Note: the PDK is modified. The flow below ran on ASAP7 with modified .lib files, in which the cells' delays, pin capacitances and power were randomly rescaled. The results are therefore not those of the original ASAP7. The other PDK files (.lef, .gds, wire RC) are unchanged.

[src/rtl/dt_sample_ctrl_if.sv]
// Estimator-side bus of the dT sample sequencer.
// The master drives sample/config/strobes; the slave returns dT.
interface dt_sample_ctrl_if;
    logic signed [7:0] est_T;
    logic [7:0]        est_alpha;
    logic [7:0]        est_k;
    logic [7:0]        est_dmax;
    logic              est_init;
    logic              est_en;
    logic signed [7:0] est_dT;
    logic              est_valid;

    modport master (
        output est_T,
        output est_alpha,
        output est_k,
        output est_dmax,
        output est_init,
        output est_en,
        input  est_dT,
        input  est_valid
    );

    modport slave (
        input  est_T,
        input  est_alpha,
        input  est_k,
        input  est_dmax,
        input  est_init,
        input  est_en,
        output est_dT,
        output est_valid
    );
endinterface

[src/rtl/dt_sample_ctrl.sv]
// Sample sequencer ahead of the dT estimator: tick divider, INIT/advance
// strobes, config shadowing, warm-up gating and missing-sample fault.
module dt_sample_ctrl #(
    parameter int         PER_W     = 16,
    parameter int         WARM_N    = 4,
    parameter int         MISS_MAX  = 3,
    parameter logic [7:0] RST_ALPHA = 8'd32,
    parameter logic [7:0] RST_K     = 8'd3,
    parameter logic [7:0] RST_DMAX  = 8'd64
) (
    input  logic              clk,
    input  logic              rst,
    input  logic              enable,
    input  logic              t_valid,
    input  logic signed [7:0] t_in,
    input  logic [PER_W-1:0]  period,
    input  logic              cfg_we,
    input  logic [7:0]        cfg_alpha,
    input  logic [7:0]        cfg_k,
    input  logic [7:0]        cfg_dmax,
    dt_sample_ctrl_if.master  est,
    output logic signed [7:0] dT_out,
    output logic              dT_upd,
    output logic              dT_ready,
    output logic              fault,
    output logic [2:0]        state
);

    localparam logic [2:0] S_IDLE   = 3'd0;
    localparam logic [2:0] S_WAIT_S = 3'd1;
    localparam logic [2:0] S_WARM   = 3'd2;
    localparam logic [2:0] S_RUN    = 3'd3;
    localparam logic [2:0] S_FAULT  = 3'd4;

    localparam logic [7:0] WARM_L = 8'(WARM_N);
    localparam logic [7:0] MISS_L = 8'(MISS_MAX);

    logic [2:0]        state_q, state_d;
    logic [PER_W-1:0]  cnt_q, cnt_d;
    logic signed [7:0] t_lat_q, t_lat_d;
    logic              new_q, new_d;
    logic              pend_q, pend_d;
    logic [7:0]        pa_q, pa_d;
    logic [7:0]        pk_q, pk_d;
    logic [7:0]        pd_q, pd_d;
    logic [7:0]        alpha_q, alpha_d;
    logic [7:0]        k_q, k_d;
    logic [7:0]        dmax_q, dmax_d;
    logic signed [7:0] est_t_q, est_t_d;
    logic              cap_q, cap_d;
    logic [7:0]        warm_q, warm_d;
    logic [7:0]        miss_q, miss_d;
    logic signed [7:0] dt_q, dt_d;
    logic              upd_q, upd_d;
    logic              ready_q, ready_d;
    logic              fault_q, fault_d;

    logic [PER_W-1:0]  per_m1;
    logic              tick;
    logic              fresh;
    logic signed [7:0] smp;
    logic              active;
    logic              cfg_tick;
    logic              good;
    logic              miss;
    logic              miss_hit;
    logic              do_init;
    logic              do_en;
    logic              leave;
    logic              cap_ok;
    logic [7:0]        warm_inc;

    // Tick qualification; a config-apply tick neither strobes nor consumes
    always_comb begin
        per_m1   = (period == '0) ? '0 : period - PER_W'(1);
        tick     = enable && (state_q != S_IDLE) && (cnt_q >= per_m1);
        fresh    = t_valid || new_q;
        smp      = t_valid ? t_in : t_lat_q;
        active   = (state_q == S_WARM) || (state_q == S_RUN);
        cfg_tick = tick && pend_q;
        good     = tick && !pend_q && fresh;
        miss     = tick && !pend_q && !fresh && (state_q != S_FAULT);
        miss_hit = miss && ((miss_q + 8'd1) >= MISS_L);
        do_init  = good && ((state_q == S_WAIT_S) || (state_q == S_FAULT));
        do_en    = good && active;
        leave    = !enable || (cfg_tick && active) || miss_hit;
        cap_ok   = cap_q && est.est_valid && active && !leave;
        warm_inc = warm_q + 8'd1;
    end

    always_comb begin
        state_d = state_q;
        cnt_d   = tick ? '0 : cnt_q + PER_W'(1);
        t_lat_d = t_valid ? t_in : t_lat_q;
        new_d   = good ? 1'b0 : (t_valid || new_q);
        pend_d  = pend_q;
        pa_d    = pa_q;
        pk_d    = pk_q;
        pd_d    = pd_q;
        alpha_d = alpha_q;
        k_d     = k_q;
        dmax_d  = dmax_q;
        est_t_d = (do_init || do_en) ? smp : est_t_q;
        cap_d   = do_en;
        warm_d  = warm_q;
        miss_d  = miss_q;
        dt_d    = dt_q;
        upd_d   = 1'b0;
        ready_d = ready_q;
        fault_d = fault_q;

        if (cap_ok) begin
            dt_d  = est.est_dT;
            upd_d = ready_q;
            if (state_q == S_WARM) begin
                warm_d = warm_inc;
                if (warm_inc >= WARM_L) begin
                    state_d = S_RUN;
                    ready_d = 1'b1;
                end
            end
        end

        if (cfg_tick) begin
            alpha_d = pa_q;
            k_d     = pk_q;
            dmax_d  = pd_q;
            pend_d  = 1'b0;
            if (active) begin
                state_d = S_WAIT_S;
                ready_d = 1'b0;
                warm_d  = '0;
                cap_d   = 1'b0;
            end
        end

        if (do_init) begin
            state_d = S_WARM;
            warm_d  = '0;
            miss_d  = '0;
            fault_d = 1'b0;
        end

        if (do_en) begin
            miss_d = '0;
        end

        if (miss) begin
            miss_d = miss_q + 8'd1;
            if (miss_hit) begin
                state_d = S_FAULT;
                fault_d = 1'b1;
                ready_d = 1'b0;
                warm_d  = '0;
                cap_d   = 1'b0;
            end
        end

        if (state_q == S_IDLE) begin
            cnt_d = '0;
            if (enable) begin
                state_d = S_WAIT_S;
            end
        end

        // Run control overrides everything except the config shadow
        if (!enable) begin
            state_d = S_IDLE;
            cnt_d   = '0;
            cap_d   = 1'b0;
            warm_d  = '0;
            miss_d  = '0;
            ready_d = 1'b0;
            fault_d = 1'b0;
            upd_d   = 1'b0;
        end

        if (cfg_we) begin
            pa_d   = cfg_alpha;
            pk_d   = cfg_k;
            pd_d   = cfg_dmax;
            pend_d = 1'b1;
        end
    end

    always_ff @(posedge clk or posedge rst) begin
        if (rst) begin
            state_q <= S_IDLE;
            cnt_q   <= '0;
            t_lat_q <= '0;
            new_q   <= 1'b0;
            pend_q  <= 1'b0;
            pa_q    <= RST_ALPHA;
            pk_q    <= RST_K;
            pd_q    <= RST_DMAX;
            alpha_q <= RST_ALPHA;
            k_q     <= RST_K;
            dmax_q  <= RST_DMAX;
            est_t_q <= '0;
            cap_q   <= 1'b0;
            warm_q  <= '0;
            miss_q  <= '0;
            dt_q    <= '0;
            upd_q   <= 1'b0;
            ready_q <= 1'b0;
            fault_q <= 1'b0;
        end else begin
            state_q <= state_d;
            cnt_q   <= cnt_d;
            t_lat_q <= t_lat_d;
            new_q   <= new_d;
            pend_q  <= pend_d;
            pa_q    <= pa_d;
            pk_q    <= pk_d;
            pd_q    <= pd_d;
            alpha_q <= alpha_d;
            k_q     <= k_d;
            dmax_q  <= dmax_d;
            est_t_q <= est_t_d;
            cap_q   <= cap_d;
            warm_q  <= warm_d;
            miss_q  <= miss_d;
            dt_q    <= dt_d;
            upd_q   <= upd_d;
            ready_q <= ready_d;
            fault_q <= fault_d;
        end
    end

    assign est.est_T     = est_t_d;
    assign est.est_alpha = alpha_q;
    assign est.est_k     = k_q;
    assign est.est_dmax  = dmax_q;
    assign est.est_init  = do_init;
    assign est.est_en    = do_en;

    assign dT_out   = dt_q;
    assign dT_upd   = upd_q;
    assign dT_ready = ready_q;
    assign fault    = fault_q;
    assign state    = state_q;

endmodule

[src/flat_wrapper.sv]
// flat-port wrapper written by rule: the top's interface ports become plain ports
module dt_sample_ctrl_flat 
#(
    parameter int         PER_W     = 16,
    parameter int         WARM_N    = 4,
    parameter int         MISS_MAX  = 3,
    parameter logic [7:0] RST_ALPHA = 8'd32,
    parameter logic [7:0] RST_K     = 8'd3,
    parameter logic [7:0] RST_DMAX  = 8'd64
)
  (clk, rst, enable, t_valid, t_in, period, cfg_we, cfg_alpha, cfg_k, cfg_dmax, dT_out, dT_upd, dT_ready, fault, state, est_est_T, est_est_alpha, est_est_k, est_est_dmax, est_est_init, est_est_en, est_est_dT, est_est_valid);
  dt_sample_ctrl_if est_i ();
  input  logic clk;
  input  logic rst;
  input  logic enable;
  input  logic t_valid;
  input  logic signed [7:0] t_in;
  input  logic [PER_W-1:0] period;
  input  logic cfg_we;
  input  logic [7:0] cfg_alpha;
  input  logic [7:0] cfg_k;
  input  logic [7:0] cfg_dmax;
  output logic signed [7:0] dT_out;
  output logic dT_upd;
  output logic dT_ready;
  output logic fault;
  output logic [2:0] state;
  output wire logic [$bits(est_i.est_T)-1:0] est_est_T;
  output wire logic [$bits(est_i.est_alpha)-1:0] est_est_alpha;
  output wire logic [$bits(est_i.est_k)-1:0] est_est_k;
  output wire logic [$bits(est_i.est_dmax)-1:0] est_est_dmax;
  output wire logic [$bits(est_i.est_init)-1:0] est_est_init;
  output wire logic [$bits(est_i.est_en)-1:0] est_est_en;
  input wire logic [$bits(est_i.est_dT)-1:0] est_est_dT;
  input wire logic [$bits(est_i.est_valid)-1:0] est_est_valid;
  assign est_est_T = est_i.est_T;
  assign est_est_alpha = est_i.est_alpha;
  assign est_est_k = est_i.est_k;
  assign est_est_dmax = est_i.est_dmax;
  assign est_est_init = est_i.est_init;
  assign est_est_en = est_i.est_en;
  assign est_i.est_dT = est_est_dT;
  assign est_i.est_valid = est_est_valid;
  dt_sample_ctrl #(.PER_W(PER_W), .WARM_N(WARM_N), .MISS_MAX(MISS_MAX), .RST_ALPHA(RST_ALPHA), .RST_K(RST_K), .RST_DMAX(RST_DMAX)) u_core (.clk(clk), .rst(rst), .enable(enable), .t_valid(t_valid), .t_in(t_in), .period(period), .cfg_we(cfg_we), .cfg_alpha(cfg_alpha), .cfg_k(cfg_k), .cfg_dmax(cfg_dmax), .est(est_i), .dT_out(dT_out), .dT_upd(dT_upd), .dT_ready(dT_ready), .fault(fault), .state(state));
endmodule
[config.mk]
export PLATFORM = asap7
export DESIGN_NAME = dt_sample_ctrl_flat
export DESIGN_NICKNAME = d
export VERILOG_FILES = /design/src/rtl/dt_sample_ctrl_if.sv /design/src/rtl/dt_sample_ctrl.sv /design/src/flat_wrapper.sv
export SDC_FILE = /design/constraint.sdc
export NUM_CORES = 1
export LEC_CHECK = 0
export ABC_AREA = 1
export BUFFER_PORTS_ARGS = -buffer_cell BUFx2_ASAP7_75t_R
export CORE_ASPECT_RATIO = 0.8
export CORE_UTILIZATION = 50
export CORNER = TC
export CTS_CLUSTER_SIZE = 24
export DETAILED_ROUTE_END_ITERATION = 8
export HOLD_SLACK_MARGIN = 8.0
export PLACE_DENSITY_LB_ADDON = 0.08
export SLEW_MARGIN = 20
export SYNTH_ARGS = -nofsm -noshare
export SYNTH_HDL_FRONTEND = slang
export SYNTH_SLANG_ARGS = --single-unit
export TC_NLDM_LIB_FILES = /design/modified/asap7sc7p5t_AO_RVT_TT_nldm_211120.lib /design/modified/asap7sc7p5t_INVBUF_RVT_TT_nldm_220122.lib /design/modified/asap7sc7p5t_OA_RVT_TT_nldm_211120.lib /design/modified/asap7sc7p5t_SIMPLE_RVT_TT_nldm_211120.lib /design/modified/asap7sc7p5t_SEQ_RVT_TT_nldm_220123.lib
[constraint.sdc]
# times in ps, capacitances in fF
create_clock -name clk -period 320 [get_ports clk]
set_input_delay 16 -clock clk [delete_from_list [all_inputs] [get_ports clk]]
set_output_delay 16 -clock clk [all_outputs]
set_load 10 [all_outputs]
[asap7_excerpts/config.mk]
# Excerpt of asap7/config.mk
# The design's config.mk overrides what is set with ?=.
export DONT_USE_CELLS          = *x1p*_ASAP7* *xp*_ASAP7*
export DONT_USE_CELLS          += SDF* ICG*
export PLACE_DENSITY ?= 0.60
export MIN_ROUTING_LAYER       ?= M2
export MIN_CLK_ROUTING_LAYER   ?= M4
export MAX_ROUTING_LAYER       ?= M7
[asap7_excerpts/tech.lef]
# Excerpt of asap7/lef/asap7_tech_1x_201209.lef
LAYER M1
  TYPE ROUTING ;
  DIRECTION VERTICAL ;
  PITCH 0.036 ;
  WIDTH 0.018 ;
END M1
LAYER M2
  TYPE ROUTING ;
  DIRECTION HORIZONTAL ;
  WIDTH 0.018 ;
  PITCH 0.045 0.036 ;
END M2
LAYER M3
  TYPE ROUTING ;
  DIRECTION VERTICAL ;
  PITCH 0.036 ;
  WIDTH 0.018 ;
END M3
LAYER M4
  TYPE ROUTING ;
  DIRECTION HORIZONTAL ;
  PITCH 0.048 ;
  WIDTH 0.024 ;
END M4
LAYER M5
  TYPE ROUTING ;
  DIRECTION VERTICAL ;
  PITCH 0.048 ;
  WIDTH 0.024 ;
END M5
LAYER M6
  TYPE ROUTING ;
  DIRECTION HORIZONTAL ;
  PITCH 0.064 ;
  WIDTH 0.032 ;
END M6
LAYER M7
  TYPE ROUTING ;
  DIRECTION VERTICAL ;
  PITCH 0.064 ;
  WIDTH 0.032 ;
  TYPE ROUTING ;
  DIRECTION VERTICAL ;
END M7
# Excerpt of asap7/lef/asap7sc7p5t_28_R_1x_220121a.lef
SITE asap7sc7p5t
  CLASS CORE ;
  SIZE 0.054 BY 0.270 ;
END asap7sc7p5t
[asap7_excerpts/setRC.tcl]
# Excerpt of asap7/setRC.tcl
# kohm/um and fF/um, for estimates until the routed wires are extracted.
set_layer_rc -layer M2 -resistance 4.62311E-02 -capacitance 1.84542E-01
set_layer_rc -layer M3 -resistance 3.63251E-02 -capacitance 1.53955E-01
set_layer_rc -layer M4 -resistance 2.03083E-02 -capacitance 1.89434E-01
set_layer_rc -layer M5 -resistance 1.93005E-02 -capacitance 1.71593E-01
set_layer_rc -layer M6 -resistance 1.18619E-02 -capacitance 1.76146E-01
set_layer_rc -layer M7 -resistance 1.25311E-02 -capacitance 1.47030E-01
set_wire_rc -signal -resistance 3.23151E-02 -capacitance 1.73323E-01
set_wire_rc -clock -resistance 5.13971E-02 -capacitance 1.44549E-01
[asap7_excerpts/modified/cells.lib]
/* modified .lib (not the original values) */
/* An excerpt, not the whole library; the values are the modified ones that the flow read. It holds,
   for a selection of cell families, the type with the most instances after synthesis of the first
   run. It also covers part of the worst setup path after synthesis of the first run. Some of that
   path's arcs have their delay table, with only the index points near the path's slews and loads.
   Further tables are examples, with their first few index points only. Units and nominal
   conditions, the same in each file, are given once. Everything else is left out. */
/* /design/modified/asap7sc7p5t_AO_RVT_TT_nldm_211120.lib (modified) */
library (asap7sc7p5t_AO_RVT_TT_nldm_211120) {
  delay_model : table_lookup;
  capacitive_load_unit (1,ff);
  leakage_power_unit : "1pW";
  time_unit : "1ps";
  voltage_unit : "1V";
  nom_voltage : 0.7;
  lu_table_template (delay_template_7x7_x1) {
    variable_1 : input_net_transition;
    variable_2 : total_output_net_capacitance;
  }
  power_lut_template (power_template_7x7_x1) {
    variable_1 : input_transition_time;
    variable_2 : total_output_net_capacitance;
  }
  cell (AO21x1_ASAP7_75t_R) {
    area : 0.08748;
    leakage_power () {
      value : 83.7198;
    }
    pin (Y) {
      direction : output;
      function : "(A1 * A2) + (B)";
      timing () {
        related_pin : "A1";
        timing_sense : positive_unate;
        timing_type : combinational;
        cell_rise (delay_template_7x7_x1) {
          index_1 ("5, 10, 20");
          index_2 ("0.72, 1.44");
          values ( \
            "9.59224, 11.475", \
            "10.2296, 12.1114", \
            "11.4004, 13.2842" \
          );
        }
      }
      internal_power () {
        related_pin : "B";
        when : "(!A1 * !A2)";
        rise_power (power_template_7x7_x1) {
          index_1 ("5, 10, 20");
          index_2 ("0.72, 1.44, 2.88");
          values ( \
            "0.118254, 0.122997, 0.126881", \
            "0.113387, 0.117862, 0.121888", \
            "0.108618, 0.11239, 0.11747" \
          );
        }
      }
    }
    pin (A1) {
      direction : input;
      capacitance : 0.422579;
      rise_capacitance : 0.422579;
      fall_capacitance : 0.416084;
    }
    pin (A2) {
      direction : input;
      capacitance : 0.433215;
      rise_capacitance : 0.433215;
      fall_capacitance : 0.432904;
    }
    pin (B) {
      direction : input;
      capacitance : 0.43376;
      rise_capacitance : 0.429028;
      fall_capacitance : 0.43376;
    }
  }
}
/* /design/modified/asap7sc7p5t_INVBUF_RVT_TT_nldm_220122.lib (modified) */
library (asap7sc7p5t_INVBUF_RVT_TT_nldm_211120) {
  lu_table_template (delay_template_7x7_x1) {
    variable_1 : input_net_transition;
    variable_2 : total_output_net_capacitance;
  }
  cell (BUFx2_ASAP7_75t_R) {
    area : 0.0729;
    leakage_power () {
      value : 68.213;
    }
    pin (Y) {
      direction : output;
      function : "A";
      timing () {
        related_pin : "A";
        timing_sense : positive_unate;
        timing_type : combinational;
        cell_rise (delay_template_7x7_x1) {
          index_1 ("5, 10");
          index_2 ("1.44, 2.88");
          values ( \
            "9.76929, 11.682", \
            "10.7948, 12.6673" \
          );
        }
      }
    }
    pin (A) {
      direction : input;
      capacitance : 0.603735;
      rise_capacitance : 0.603735;
      fall_capacitance : 0.60368;
    }
  }
  cell (INVx1_ASAP7_75t_R) {
    area : 0.04374;
    leakage_power () {
      value : 36.3227;
    }
    pin (Y) {
      direction : output;
      function : "!A";
      timing () {
        related_pin : "A";
        timing_sense : negative_unate;
        timing_type : combinational;
        cell_rise (delay_template_7x7_x1) {
          index_1 ("5, 10, 20");
          index_2 ("1.44, 2.88, 5.76");
          values ( \
            "6.98729, 11.0586, 19.1527", \
            "8.24729, 12.2922, 20.404", \
            "10.8407, 15.0269, 23.0448" \
          );
        }
      }
    }
    pin (A) {
      direction : input;
      capacitance : 0.477345;
      rise_capacitance : 0.477345;
      fall_capacitance : 0.477128;
    }
  }
}
/* /design/modified/asap7sc7p5t_OA_RVT_TT_nldm_211120.lib (modified) */
library (asap7sc7p5t_OA_RVT_TT_nldm_211120) {
  lu_table_template (delay_template_7x7_x1) {
    variable_1 : input_net_transition;
    variable_2 : total_output_net_capacitance;
  }
  cell (OAI21x1_ASAP7_75t_R) {
    area : 0.11664;
    leakage_power () {
      value : 112.068;
    }
    pin (Y) {
      direction : output;
      function : "(!A1 * !A2) + (!B)";
      timing () {
        related_pin : "A1";
        timing_sense : negative_unate;
        timing_type : combinational;
        cell_rise (delay_template_7x7_x1) {
          index_1 ("5, 10");
          index_2 ("0.72, 1.44, 2.88");
          values ( \
            "9.40176, 11.9951, 17.1419", \
            "10.7822, 13.4016, 18.5808" \
          );
        }
      }
    }
    pin (A1) {
      direction : input;
      capacitance : 1.22364;
      rise_capacitance : 1.22364;
      fall_capacitance : 1.20676;
    }
    pin (A2) {
      direction : input;
      capacitance : 1.04775;
      rise_capacitance : 1.04775;
      fall_capacitance : 1.04766;
    }
    pin (B) {
      direction : input;
      capacitance : 1.37576;
      rise_capacitance : 1.37341;
      fall_capacitance : 1.37576;
    }
  }
}
/* /design/modified/asap7sc7p5t_SIMPLE_RVT_TT_nldm_211120.lib (modified) */
library (asap7sc7p5t_SIMPLE_RVT_TT_nldm_211120) {
  lu_table_template (delay_template_7x7_x1) {
    variable_1 : input_net_transition;
    variable_2 : total_output_net_capacitance;
  }
  power_lut_template (power_template_7x7_x1) {
    variable_1 : input_transition_time;
    variable_2 : total_output_net_capacitance;
  }
  cell (AND3x1_ASAP7_75t_R) {
    area : 0.08748;
    leakage_power () {
      value : 60.456;
    }
    pin (Y) {
      direction : output;
      function : "(A * B * C)";
      timing () {
        related_pin : "A";
        timing_sense : positive_unate;
        timing_type : combinational;
        cell_rise (delay_template_7x7_x1) {
          index_1 ("10, 20, 40");
          index_2 ("0.72, 1.44");
          values ( \
            "24.8229, 28.9207", \
            "27.8897, 31.8696", \
            "33.1037, 37.2032" \
          );
        }
      }
    }
    pin (A) {
      direction : input;
      capacitance : 0.613345;
      rise_capacitance : 0.612666;
      fall_capacitance : 0.613345;
    }
    pin (B) {
      direction : input;
      capacitance : 0.575136;
      rise_capacitance : 0.575136;
      fall_capacitance : 0.562745;
    }
    pin (C) {
      direction : input;
      capacitance : 0.574382;
      rise_capacitance : 0.574382;
      fall_capacitance : 0.560848;
    }
  }
  cell (NAND2x1_ASAP7_75t_R) {
    area : 0.08748;
    leakage_power () {
      value : 52.0042;
    }
    pin (Y) {
      direction : output;
      function : "(!A) + (!B)";
      timing () {
        related_pin : "B";
        timing_sense : negative_unate;
        timing_type : combinational;
        cell_rise (delay_template_7x7_x1) {
          index_1 ("10, 20, 40, 80");
          index_2 ("0.72, 1.44, 2.88");
          values ( \
            "6.19882, 8.03285, 11.6158", \
            "8.11812, 10.2357, 13.8174", \
            "10.8433, 13.7325, 18.2306", \
            "14.7331, 18.7249, 24.8185" \
          );
        }
      }
    }
    pin (A) {
      direction : input;
      capacitance : 1.15851;
      rise_capacitance : 1.15851;
      fall_capacitance : 1.11615;
    }
    pin (B) {
      direction : input;
      capacitance : 1.15869;
      rise_capacitance : 1.15695;
      fall_capacitance : 1.15869;
    }
  }
  cell (NOR2x1_ASAP7_75t_R) {
    area : 0.08748;
    leakage_power () {
      value : 52.5202;
    }
    pin (Y) {
      direction : output;
      function : "(!A * !B)";
      timing () {
        related_pin : "A";
        timing_sense : negative_unate;
        timing_type : combinational;
        cell_fall (delay_template_7x7_x1) {
          index_1 ("20, 40");
          index_2 ("1.44, 2.88");
          values ( \
            "10.0203, 12.9913", \
            "13.4138, 17.1197" \
          );
        }
      }
      timing () {
        related_pin : "B";
        timing_sense : negative_unate;
        timing_type : combinational;
        cell_fall (delay_template_7x7_x1) {
          index_1 ("10, 20");
          index_2 ("0.72, 1.44, 2.88, 5.76");
          values ( \
            "5.52714, 7.04044, 10.0313, 15.725", \
            "7.12608, 9.0488, 12.1189, 17.8724" \
          );
        }
      }
      internal_power () {
        related_pin : "B";
        rise_power (power_template_7x7_x1) {
          index_1 ("5, 10");
          index_2 ("0.72, 1.44, 2.88");
          values ( \
            "0.244047, 0.24883, 0.252266", \
            "0.23631, 0.243669, 0.245711" \
          );
        }
      }
    }
    pin (A) {
      direction : input;
      capacitance : 0.931265;
      rise_capacitance : 0.896281;
      fall_capacitance : 0.931265;
    }
    pin (B) {
      direction : input;
      capacitance : 0.945977;
      rise_capacitance : 0.945977;
      fall_capacitance : 0.94368;
    }
  }
  cell (OR4x1_ASAP7_75t_R) {
    area : 0.10206;
    leakage_power () {
      value : 67.5084;
    }
    pin (Y) {
      direction : output;
      function : "(A) + (B) + (C) + (D)";
      timing () {
        related_pin : "A";
        timing_sense : positive_unate;
        timing_type : combinational;
        cell_rise (delay_template_7x7_x1) {
          index_1 ("5, 10, 20");
          index_2 ("0.72, 1.44, 2.88");
          values ( \
            "8.0979, 9.93732, 13.4311", \
            "9.11484, 10.9456, 14.4426", \
            "10.8638, 12.6956, 16.1972" \
          );
        }
      }
    }
    pin (A) {
      direction : input;
      capacitance : 0.590213;
      rise_capacitance : 0.590213;
      fall_capacitance : 0.586573;
    }
    pin (B) {
      direction : input;
      capacitance : 0.546336;
      rise_capacitance : 0.535663;
      fall_capacitance : 0.546336;
    }
    pin (C) {
      direction : input;
      capacitance : 0.542299;
      rise_capacitance : 0.531659;
      fall_capacitance : 0.542299;
    }
    pin (D) {
      direction : input;
      capacitance : 0.56156;
      rise_capacitance : 0.549244;
      fall_capacitance : 0.56156;
    }
  }
  cell (TIEHIx1_ASAP7_75t_R) {
    area : 0.04374;
    leakage_power () {
      value : 0.701466;
    }
    pin (H) {
      direction : output;
      function : "1";
    }
  }
  cell (XOR2x2_ASAP7_75t_R) {
    area : 0.16038;
    leakage_power () {
      value : 129.219;
    }
    pin (Y) {
      direction : output;
      function : "(A * !B) + (!A * B)";
      timing () {
        related_pin : "A";
        timing_sense : positive_unate;
        timing_type : combinational;
        when : "!B";
        cell_rise (delay_template_7x7_x1) {
          index_1 ("5, 10");
          index_2 ("1.44, 2.88");
          values ( \
            "17.6939, 20.6948", \
            "18.6205, 21.6193" \
          );
        }
      }
    }
    pin (A) {
      direction : input;
      capacitance : 0.73667;
      rise_capacitance : 0.671318;
      fall_capacitance : 0.73667;
    }
    pin (B) {
      direction : input;
      capacitance : 0.777625;
      rise_capacitance : 0.777625;
      fall_capacitance : 0.77147;
    }
  }
}
/* /design/modified/asap7sc7p5t_SEQ_RVT_TT_nldm_220123.lib (modified) */
library (asap7sc7p5t_SEQ_RVT_TT_nldm_220123) {
  lu_table_template (delay_template_7x7) {
    variable_1 : input_net_transition;
    variable_2 : total_output_net_capacitance;
  }
  power_lut_template (passive_power_template_7x1) {
    variable_1 : input_transition_time;
  }
  cell (DFFASRHQNx1_ASAP7_75t_R) {
    area : 0.37908;
    leakage_power () {
      value : 144.278;
    }
    pin (QN) {
      direction : output;
      function : "IQN";
      timing () {
        related_pin : "CLK";
        timing_sense : non_unate;
        timing_type : rising_edge;
        cell_rise (delay_template_7x7) {
          index_1 ("5, 10, 20");
          index_2 ("1.44, 2.88, 5.76");
          values ( \
            "50.8253, 58.5014, 71.1978", \
            "52.376, 60.0574, 72.7546", \
            "55.4115, 63.0845, 75.7773" \
          );
        }
      }
    }
    pin (CLK) {
      direction : input;
      capacitance : 0.481415;
      rise_capacitance : 0.481415;
      fall_capacitance : 0.47954;
      internal_power () {
        when : "(!D * !RESETN * !SETN * !QN)";
        rise_power (passive_power_template_7x1) {
          index_1 ("5, 10, 20");
          values ( \
            "0.250993, 0.248262, 0.243674" \
          );
        }
      }
    }
    pin (D) {
      direction : input;
      capacitance : 0.584146;
      rise_capacitance : 0.584146;
      fall_capacitance : 0.581105;
    }
    pin (RESETN) {
      direction : input;
      capacitance : 0.769382;
      rise_capacitance : 0.769382;
      fall_capacitance : 0.766817;
    }
    pin (SETN) {
      direction : input;
      capacitance : 1.12263;
      rise_capacitance : 1.12033;
      fall_capacitance : 1.12263;
    }
    ff (IQN,IQNN) {
      clear : "!SETN";
      clocked_on : "CLK";
      next_state : "!D";
      preset : "!RESETN";
    }
  }
}
Results with the modified .lib:
Use of the excerpt's cells after synthesis of the first run
{"cell": "NOR2x1", "n": 149, "area_um2": 13.035}
{"cell": "INVx1", "n": 137, "area_um2": 5.992}
{"cell": "DFFASRHQNx1", "n": 113, "area_um2": 42.836}
{"cell": "AO21x1", "n": 92, "area_um2": 8.048}
{"cell": "BUFx2", "n": 69, "area_um2": 5.030}
{"cell": "NAND2x1", "n": 40, "area_um2": 3.499}
{"cell": "AND3x1", "n": 15, "area_um2": 1.312}
{"cell": "XOR2x2", "n": 12, "area_um2": 1.925}
{"cell": "OR4x1", "n": 2, "area_um2": 0.204}
{"cell": "OAI21x1", "n": 1, "area_um2": 0.117}
{"cell": "TIEHIx1", "n": 1, "area_um2": 0.044}
{"cell": "types not in the excerpt (24)", "n": 148, "area_um2": 18.983}
{"cell": "all cells", "n": 779, "area_um2": 101.025}

Worst setup path after synthesis of the first run, arc by arc
No wires, ideal clock.
{"block": "synth_launch", "path_type": "flip-flop to flip-flop", "launch_clock_arrival_ps": 0.0}
{"cell": "DFFASRHQNx1", "arc": "CLK -> QN", "edges": "rise -> rise", "input_slew_ps": 0.0, "load_cap_fF": 3.45, "arc_delay_ps": 59.5, "t_out_ps": 59.5}
{"cell": "NOR2x1", "arc": "A -> Y", "edges": "rise -> fall", "input_slew_ps": 39.7, "load_cap_fF": 2.35, "arc_delay_ps": 15.7, "t_out_ps": 75.2}
{"cell": "INVx1", "arc": "A -> Y", "edges": "fall -> rise", "input_slew_ps": 16.8, "load_cap_fF": 1.52, "arc_delay_ps": 10.2, "t_out_ps": 85.4}
{"cell": "NOR2x1", "arc": "B -> Y", "edges": "rise -> fall", "input_slew_ps": 12.6, "load_cap_fF": 3.71, "arc_delay_ps": 12.2, "t_out_ps": 97.6}
{"cell": "NAND2x1", "arc": "B -> Y", "edges": "fall -> rise", "input_slew_ps": 20.4, "load_cap_fF": 1.52, "arc_delay_ps": 10.5, "t_out_ps": 108.1}
{"cell": "NOR2x1", "arc": "B -> Y", "edges": "rise -> fall", "input_slew_ps": 13.9, "load_cap_fF": 0.48, "arc_delay_ps": 5.6, "t_out_ps": 113.7}
{"cell": "INVx1", "arc": "A -> Y", "edges": "fall -> rise", "input_slew_ps": 8.5, "load_cap_fF": 2.68, "arc_delay_ps": 11.3, "t_out_ps": 125.1}
{"cell": "NOR2x1", "arc": "B -> Y", "edges": "rise -> fall", "input_slew_ps": 18.3, "load_cap_fF": 0.89, "arc_delay_ps": 7.3, "t_out_ps": 132.4}
{"cell": "INVx1", "arc": "A -> Y", "edges": "fall -> rise", "input_slew_ps": 12.4, "load_cap_fF": 2.68, "arc_delay_ps": 12.4, "t_out_ps": 144.8}
{"cell": "NOR2x1", "arc": "B -> Y", "edges": "rise -> fall", "input_slew_ps": 18.7, "load_cap_fF": 2.05, "arc_delay_ps": 10.1, "t_out_ps": 154.8}
{"cell": "NAND2x1", "arc": "B -> Y", "edges": "fall -> rise", "input_slew_ps": 16.4, "load_cap_fF": 1.52, "arc_delay_ps": 9.6, "t_out_ps": 164.5}
{"cell": "NOR2x1", "arc": "B -> Y", "edges": "rise -> fall", "input_slew_ps": 12.9, "load_cap_fF": 0.89, "arc_delay_ps": 6.4, "t_out_ps": 170.9}
{"cell": "INVx1", "arc": "A -> Y", "edges": "fall -> rise", "input_slew_ps": 10.8, "load_cap_fF": 2.68, "arc_delay_ps": 11.9, "t_out_ps": 182.8}
{"cell": "NOR2x1", "arc": "B -> Y", "edges": "rise -> fall", "input_slew_ps": 18.5, "load_cap_fF": 0.89, "arc_delay_ps": 7.3, "t_out_ps": 190.1}
{"cell": "INVx1", "arc": "A -> Y", "edges": "fall -> rise", "input_slew_ps": 10.4, "load_cap_fF": 1.52, "arc_delay_ps": 8.6, "t_out_ps": 198.7}
{"cell": "NOR2x1", "arc": "B -> Y", "edges": "rise -> fall", "input_slew_ps": 11.6, "load_cap_fF": 2.05, "arc_delay_ps": 8.6, "t_out_ps": 207.3}
{"cell": "NAND2x1", "arc": "B -> Y", "edges": "fall -> rise", "input_slew_ps": 14.6, "load_cap_fF": 1.52, "arc_delay_ps": 9.2, "t_out_ps": 216.6}
{"cell": "NOR2x1", "arc": "B -> Y", "edges": "rise -> fall", "input_slew_ps": 14.2, "load_cap_fF": 0.89, "arc_delay_ps": 6.6, "t_out_ps": 223.2}
{"cell": "INVx1", "arc": "A -> Y", "edges": "fall -> rise", "input_slew_ps": 9.8, "load_cap_fF": 1.95, "arc_delay_ps": 9.6, "t_out_ps": 232.8}
{"cell": "NOR2x1", "arc": "B -> Y", "edges": "rise -> fall", "input_slew_ps": 14.1, "load_cap_fF": 2.09, "arc_delay_ps": 9.2, "t_out_ps": 242.1}
{"cell": "NAND2x1", "arc": "B -> Y", "edges": "fall -> rise", "input_slew_ps": 14.9, "load_cap_fF": 1.28, "arc_delay_ps": 8.7, "t_out_ps": 250.7}
{"cell": "AND3x1", "arc": "A -> Y", "edges": "rise -> rise", "input_slew_ps": 12.3, "load_cap_fF": 0.58, "arc_delay_ps": 24.7, "t_out_ps": 275.5}
{"block": "synth_capture", "arrival_time_ps": 275.5, "t_required_ps": 300.7, "path_slack_ps": 25.2}

Results with the modified .lib:
==> flow_summary.ini, run 1 <==
[run_status]
status = completed

[cts]
clk_latency_ps = 48
htree_levels = 4
path_clk_slew_ps = 11
clock-sinks = 113
cts_buffers = 17
cts_tree = built
cts_root_buffer = BUFx4
ctsLongestPathBuffers = 2

[die]
die_w_um = 17.89
die_area_um2 = 263.3
dieHeight_um = 14.71
initial_core_util_pct = 51.41
core_um2 = 196.5
rows = 46
num_io_pins = 110

[detailed_routing]
drt-pass1-iter-count = 4
dr_wl_m3_um = 948
drc_errors = 0
route.vias.total = 7258
vias_per_cell = 5.906
wl_m4_um = 179
wire_per_inst_um = 1.571
drtIter0Drc = 98
m2_length_um = 746
ant_nets = 0
wirelength_um = 1931

[timing]
final_hold_viol_count = 0
timing.slew.headroom_pct = 60.74
finalWorstSetupSlack_ps = 8.698
post-route-period-util_pct = 97.28
setup_viol = 0
fin_crit_ps = 311.3
grt_setup_unrepaired = yes
hold_ws_ps = 10.23
tightest_slew_ps = 125.6
drv_slew = 0
clock.fmax_mhz = 3212
fin_skew_ps = 4.468
setup_tns_ps = 0

[worst_setup_path]
worstPathArrival_ps = 295
cp.required_ps = 304
reg2reg_to = u_core.cnt_q[14]
cp_max_fo = 6
r2r_slack_ps = 16
crit_type = register to primary output
worstReg2RegStart = u_core.cnt_q[0]
endpoint_kind = primary output
reg2reg_depth = 22
crit_path_start_kind = register

[layout]
largest_reg_flops = 16
final_area_um2 = 131.9
final_nets = 1186
syn2layout_area_growth_pct = 30.57
antenna_cells = 0
top_register = u_core.cnt_q
drive_gt1_share_pct = 35.00

[synthesis]
ys_warn_count = 1
avgSynthCellArea_um2 = 0.1297
yosysTopAreaCell = DFFASRHQNx1
yosysUniqueCellTypes = 35
yosys-top-cells-area = DFFASRHQNx1, NOR2x1, AO21x1
netlist.area_leader.share_pct = 42.40
syn_area_um2 = 101.0
synth-seq-cells = 113
synth-async-reset-ratio_pct = 100.0
syn_inst = 779
ys.flop_type = DFFASRHQNx1
ys_seq_area_share_pct = 42.40

[worst_hold_path]
worstHoldPathType = input pin to register
worstHoldStart = cfg_dmax[5]
worstHoldPathCells = 6
whs_endpoint = u_core.pd_q[5]

[global_routing]
grt_overflow = 0
grt_max_degree = 50
track_usage_pct = 9.372
grt_pass1_wl_um = 3234
grt_pass1_vias = 7077

[placement]
gp_congestion = 0.5431
post_dp_cell_area_um2 = 110.1
dp_hpwl_um = 1301
dp_slack_ps = 5.516
numPortBuffers = 109

[flow_run]
drv_cap = 0

[pwr]
leakage_nw = 56.19
total_power_mw = 1.118
ir_drop_mv = 3.964
p_per_area_mw_per_mm2 = 8475
[critical path, cell delays in order (launching register included)]
cell	delay, ps
DFFASRHQNx1	53
BUFx3	13
NOR2x1	4
INVx1	5
AOI21x1	5
NOR2x1	6
AOI21x1	5
INVx1	5
AOI21x1	6
NAND2x1	7
NOR2x1	7
NAND2x1	8
AOI21x1	7
NAND2x1	11
AOI21x1	11
NAND2x2	10
NOR2x2	8
INVx4	6
NOR2x2	5
AO21x2	18
BUFx6f	12
NOR2x1	5
AO21x1	12
BUFx6f	13
[through the flow]
stage	util, %	cells
final	67.12	1229
after global routing	67.12	1229
after CTS	66.60	1221
after detailed placement	56.00	1009
after global placement	56.00	1009
after floorplan	-	891
[repair_timing]
action                                 CTS  global route
setup endpoints to repair                8            10
hold buffers                           175             1
resized for setup                       13            11
gates cloned                             0             1
endpoints found under the hold margin   90             4
pin swaps                                2             8
setup buffers                            5             6
[logic make-up (layout without fill, tap and decap cells)]
group           after synthesis  after routing  synth area share [%]
compound gates              171            171                 18.83
flops                       113            113                 42.40
buf+inv                     236            482                 13.74
other cells                   1            113               0.04330
simple gates                245            245                 22.90
xor+xnor                     13             13                 2.078
[cell usage after synthesis (2+ instances only)]
library cell and number:
NOR2x1 149, BUFx3 18, AO31x2 5, AOI211x1 15, AOI22x1 8, XOR2x2 12, OR4x1 2, AND3x1 15
INVx1 137, NAND3x1 4, BUFx6f 5, AO21x1 92, NOR3x1 4, DFFASRHQNx1 113, NAND2x1 40, AND2x2 9
NAND2x2 6, INVx2 3, BUFx2 69, NOR2x2 11, AOI21x1 48
[per-layer routing]
metal / part of all wire (%) / global-route usage (%) / vias up
M4: 9.3 / 3.441 / 65
M1: - / - / 2919
M2: 39 / 21.10 / 3929
M5: 3.0 / 2.565 / 2
M3: 49 / 18.77 / 343
M6: 0 / 0 / 0
M7: 0 / 0 / -
[placed cells by master (no fill, tap or decap), types with 17 or more instances in the layout]
cell | synthesis | final
INVx1 | 137 | 133
DFFASRHQNx1 | 113 | 113
BUFx3 | 18 | 20
TIEHIx1 | 1 | 113
BUFx10 | 0 | 17
AOI21x1 | 48 | 48
NOR2x1 | 149 | 148
NAND2x1 | 40 | 40
AO21x1 | 92 | 91
BUFx2 | 69 | 277
[how the worst max path moves through the flow]
stage / startpoint / end / slack, ps / cells after the start
2_1_floorplan: u_core.cnt_q[0] / u_core.cnt_q[14] / 25 / 21
3_3_place_gp: u_core.cnt_q[1] / u_core.cnt_q[14] / 7 / 21
3_5_place_dp: u_core.cnt_q[1] / u_core.cnt_q[14] / 6 / 21
4_1_cts: u_core.cnt_q[0] / est_est_T[2] / 1 / 23
5_1_grt: u_core.cnt_q[0] / est_est_T[0] / -4 / 23
6_report: u_core.cnt_q[0] / est_est_T[0] / 9 / 23
[layout make-up]
| type | count | area, um2 |
|---|---|---|
| tie | 113 | 4.943 |
| tap | 92 | 2.683 |
| inverter | 143 | 6.488 |
| clock buffer | 19 | 3.747 |
| sequential | 113 | 42.84 |
| clock inverter | 13 | 3.470 |
| fill | 1020 | 64.60 |
| multi-input combinational | 429 | 44.34 |
| timing repair buffer | 307 | 23.40 |
[where the power goes]
part	switching, mW	total (mW)	leakage [nW]	internal (mW)
clock network	0.226	0.595	4.48	0.369
logic	0.113	0.214	42.4	0.101
registers	0.0111	0.309	9.28	0.298
(Power assumes the default switching activity.)
==> inputs of run 2 (changes only) <==
--- a/constraint.sdc
+++ b/constraint.sdc
@@ -4,2 +4,2 @@
 set_output_delay 16 -clock clk [all_outputs]
-set_load 10 [all_outputs]
+set_load 1 [all_outputs]
Results with the modified .lib:
==> flow_summary.ini, run 2 (synthesis gave the netlist of run 1 again) <==
[cts]
cts_tree = built
htree_levels = 4
clock-sinks = 113
clk_latency_ps = 49
cts_root_buffer = BUFx4
cts_buffers = 17
ctsLongestPathBuffers = 2
path_clk_slew_ps = 11

[global_routing]
grt_pass1_vias = 7016
track_usage_pct = 9.104
grt_max_degree = 50
grt_overflow = 0
grt_pass1_wl_um = 3180

[pwr]
ir_drop_mv = 4.837
p_per_area_mw_per_mm2 = 8159
leakage_nw = 55.09

[detailed_routing]
drtIter0Drc = 173
drt-pass1-iter-count = 3
route.vias.total = 7275
wirelength_um = 1904
vias_per_cell = 5.919
ant_nets = 0
drc_errors = 0
wire_per_inst_um = 1.549

[timing]
grt_setup_unrepaired = yes
fin_skew_ps = 4.057
fin_crit_ps = 305.5
post-route-period-util_pct = 95.47
clock.fmax_mhz = 3273
setup_tns_ps = 0
tightest_slew_ps = 175.6
setup_viol = 0
final_hold_viol_count = 0
finalWorstSetupSlack_ps = 14.51
timing.slew.headroom_pct = 45.13
drv_slew = 0

[layout]
antenna_cells = 0
top_register = u_core.cnt_q
final_nets = 1186
drive_gt1_share_pct = 34.74
final_common_cell = BUFx2
layout_common_cells = BUFx2, NOR2x1, INVx1, DFFASRHQNx1, TIEHIx1
syn2layout_area_growth_pct = 29.79
utilization_pct = 66.72
largest_reg_flops = 16

[die]
rows = 46
num_io_pins = 110
die_w_um = 17.89
die_area_um2 = 263.3
core_um2 = 196.5
initial_core_util_pct = 51.41
dieHeight_um = 14.71

[worst_setup_path]
cp.required_ps = 304
worstPathArrival_ps = 289
cp_max_fo = 5
crit_path_start_kind = register
endpoint_kind = primary output
crit_type = register to primary output
reg2reg_depth = 22

[placement]
numPortBuffers = 109
dp_slack_ps = 13.54
gp_congestion = 0.5520
dp_hpwl_um = 1254

[run_status]
status = completed

[worst_hold_path]
worstHoldPathCells = 6
worstHoldPathType = input pin to register

[flow_run]
drv_cap = 0
run 2: changes by cell type in the layout (fill, tap and decap cells not counted), moves of 2 or more:
cell          before  now
CKINVDCx10         3    0
INVx1            133  135
BUFx2            277  279
CKINVDCx5p33       1    3
INVx5              5    3
BUFx3             20   24
BUFx6f            10    3
run 2: timing repair:
action	CTS	global route
endpoints found under the hold margin	100	0
endpoints found under the setup margin	8	10
setup buffers	4	8
cloned	0	2
hold buffers	175	0
resized for setup	2	13
pin swaps	1	9
run 2: layout make-up:
type                    instances  area (um2)
clock inverters                12       2.960
clock buffers                  20       3.951
inverters                     143       6.474
tie cells                     113       4.943
flip-flops and latches        113       42.84
well taps                      92       2.683
multi-input cells             429       44.28
fillers                       994       65.39
repair buffers                307       22.99
run 2: power by group:
part	internal, mW	switching [mW]	leakage (nW)
clock network	0.370	0.211	4.22
registers	0.298	0.0110	9.28
logic	0.0994	0.0801	41.6
total	0.767	0.302	55.1
run 2: worst max-delay path: stages, from the launching register on:
cell,delay [ps]
DFFASRHQNx1,54
BUFx3,14
NOR2x1,5
INVx1,5
AOI21x1,7
NOR2x1,6
AOI21x1,6
INVx1,5
AOI21x1,7
NAND2x1,6
NOR2x1,7
NAND2x1,6
AOI21x1,9
NAND2x1,8
AOI21x1,12
NAND2x2,8
NOR2x2,8
INVx4,5
NOR2x2,5
AO21x2,13
BUFx6f,11
NOR2x1,5
AO21x1,14
BUFx3,10
run 2: per-layer routing:
layer | vias to the layer above | global-route usage [%] | wire length (um) | part of all wire, %
M1 | 2920 | - | - | -
M2 | 3965 | 20.54 | 751 | 39
M3 | 334 | 18.31 | 934 | 49
M4 | 56 | 3.618 | 168 | 8.8
M5 | 0 | 2.030 | 49 | 2.6
M6 | 0 | 0 | 0 | 0
M7 | - | 0 | 0 | 0
run 2: worst paths after layout:
path / slack [ps] / startpoint / endpoint
max: 15 / u_core.cnt_q[0] / est_est_T[5]
min: 12 / cfg_dmax[2] / u_core.pd_q[2]
max reg2reg: 17 / u_core.cnt_q[0] / u_core.cnt_q[14]
min reg2reg: 45 / u_core.dT_ready / u_core.dT_ready
max in group asynchronous: 218 / rst / u_core.cnt_q[4]
min in group asynchronous: 12 / rst / u_core.est.est_alpha[2]
run 2: stage by stage:
step / hold slack, ps / power (mW) / instance area, um2 / std cells
2_1_floorplan: 18.65 / 0.4244 / 105.9 / 891
3_3_place_gp: 25.50 / 0.4360 / 110.0 / 1008
3_5_place_dp: 25.57 / 0.4373 / 110.0 / 1008
4_1_cts: 9.438 / 1.072 / 130.0 / 1219
5_1_grt: 8.782 / 1.101 / 131.1 / 1229
6_report: 11.50 / 1.070 / 131.1 / 1229
==> inputs of run 3 (changes only) <==
- CAP_MARGIN: not set -> 5
- CORE_ASPECT_RATIO: 0.8 -> 1.25
Results with the modified .lib:
==> flow_summary.ini, run 3 (synthesis gave the netlist of run 1 again) <==
[run_status]
status = completed

[die]
die_area_um2 = 263.2
num_io_pins = 110
dieHeight_um = 17.89
core_um2 = 197.9
rows = 58
die_w_um = 14.71
initial_core_util_pct = 51.05

[layout]
register_area_um2 = 42.84
top_register = u_core.cnt_q
final_common_cell = BUFx2
nFillCells = 1044
syn2layout_area_growth_pct = 28.79
antenna_cells = 0
utilization_pct = 65.75
final_nets = 1185
layout_common_cells = BUFx2, NOR2x1, INVx1, DFFASRHQNx1, TIEHIx1
drive_gt1_share_pct = 34.57
multi_input_area_um2 = 44.28
largest_reg_flops = 16

[timing]
tightest_slew_ps = 134.6
timing.slew.headroom_pct = 57.94
post-route-period-util_pct = 96.43
drv_slew = 0
fin_crit_ps = 308.6
clock.fmax_mhz = 3241
final_hold_viol_count = 0
hold_ws_ps = 9.993
setup_viol = 0
setup_tns_ps = 0
finalWorstSetupSlack_ps = 11.44
fin_skew_ps = 3.954

[placement]
dp_slack_ps = 11.08
numPortBuffers = 109
dp_hpwl_um = 1296
gp_congestion = 0.5371

[detailed_routing]
drt-pass1-iter-count = 4
drtIter0Drc = 166
wire_per_inst_um = 1.513
ant_nets = 0
wirelength_um = 1891
drc_errors = 0
vias_per_cell = 5.730
route.vias.total = 7163

[global_routing]
track_usage_pct = 9.133
grt_pass1_vias = 7171
grt_pass1_wl_um = 3174
grt_max_degree = 64
grt_overflow = 0

[worst_setup_path]
endpoint_kind = primary output
worstPathArrival_ps = 293
cp_max_fo = 5
cpMostUsedCell = AOI21x1
crit_type = register to primary output
crit_end = est_est_T[3]
r2r_slack_ps = 16
worstReg2RegStart = u_core.cnt_q[0]
crit_path_start_kind = register
slowest_delay_ps = 59
reg2reg_depth = 22
cp_slowest_cell = DFFASRHQNx1
reg2reg_to = u_core.cnt_q[14]
cp.required_ps = 304
crit_start = u_core.cnt_q[1]
crit_chain = INVx1 > NOR2x1 > AOI21x1 > NOR2x1 > AOI21x1 > INVx1 > AOI21x1 > NAND2x1 > NOR2x1 > NAND2x1 > AOI21x1 > NAND2x1 > AOI21x1 > NAND2x2 > NOR2x2 > INVx4 > NOR2x2 > AO21x2 > BUFx6f > NOR2x1 > AO21x1 > BUFx2

[pwr]
seq_power_share_pct = 29.1
clkPwrFrac_pct = 54.1
combPwrFrac_pct = 16.8
p_int_mw = 0.7887
ir_drop_mv = 3.111
p_per_area_mw_per_mm2 = 8188
leakage_nw = 54.38
power_switching_mw = 0.2767
p_sw_share_pct = 25.97

[worst_hold_path]
worstHoldPathType = input pin to register

[cts]
cts_buffers = 17
htree_levels = 4
path_clk_slew_ps = 8
clk_latency_ps = 48
cts_tree = built
cts_root_buffer = BUFx4
ctsLongestPathBuffers = 2
clock-sinks = 113

[flow_run]
drv_cap = 0
[run 3: changes by cell type in the layout (fill, tap and decap cells not counted)]
| cell | change |
|---|---|
| BUFx10 | +2 |
| CKINVDCx8 | -3 |
| INVx5 | +2 |
| BUFx2 | +7 |
| BUFx8 | +1 |
| CKINVDCx5p33 | -2 |
| BUFx3 | -8 |
| CKINVDCx6p67 | -2 |
[run 3: what timing repair did]
action	in CTS	in global routing
gates cloned	0	2
pin swaps	1	2
setup endpoints to repair	8	10
resized for setup	1	8
setup buffers	3	7
hold endpoints to repair	88	0
hold buffers	177	0
[run 3: power by group through the flow]
| stage | sequential [mW] | clock (mW) | combinational, mW |
|---|---|---|---|
| floorplan | 0.312 | 0 | 0.112 |
| global placement | 0.313 | 0 | 0.123 |
| detailed placement | 0.313 | 0 | 0.124 |
| CTS | 0.310 | 0.582 | 0.178 |
| global route | 0.311 | 0.596 | 0.188 |
| finish | 0.310 | 0.577 | 0.179 |
[run 3: worst min path at each step]
stage | from | endpoint | slack [ps] | cells past startpoint
floorplan | enable | u_core.state[0] | 19 | 2
global placement | cfg_dmax[3] | u_core.pd_q[3] | 26 | 2
detailed placement | cfg_dmax[5] | u_core.pd_q[5] | 26 | 2
CTS | cfg_we | u_core.pend_q | 8 | 3
global route | cfg_alpha[6] | u_core.pa_q[6] | 10 | 6
finish | cfg_we | u_core.pend_q | 10 | 3
[run 3: routing by layer]
layer  up-vias  track usage, %  routed length, um
M1        2915               -                  -
M2        3896           18.39                670
M3         285           20.04               1007
M4          67           3.376                157
M5           0           2.702                 55
M6           0               0                  0
M7           -               0                  0
[run 3: critical path, delay by kind of cell (launching register included)]
| family | cells | cell delay [ps] |
|---|---|---|
| flip-flops | 1 | 59 |
| AO/OA/AOI/OAI | 7 | 68 |
| buffers and inverters | 5 | 44 |
| AND/OR/NAND/NOR | 10 | 69 |
[run 3: cell type report]
cell class	instances	area share, %
Multi-Input combinational cell	429	34.03
Sequential cell	113	32.92
Timing Repair Buffer	306	17.53
Inverter	143	4.975
Tie cell	113	3.799
Clock buffer	23	3.485
Tap cell	116	2.600
Clock inverter	7	0.6611
[run 3: per-stage QoR]
step | cell area (um2) | cells | power (mW)
global placement | 110.6 | 1031 | 0.4359
CTS | 129.2 | 1241 | 1.069
finish | 130.1 | 1250 | 1.065
detailed placement | 110.6 | 1031 | 0.4375
floorplan | 105.9 | 891 | 0.4244
global route | 130.1 | 1250 | 1.095
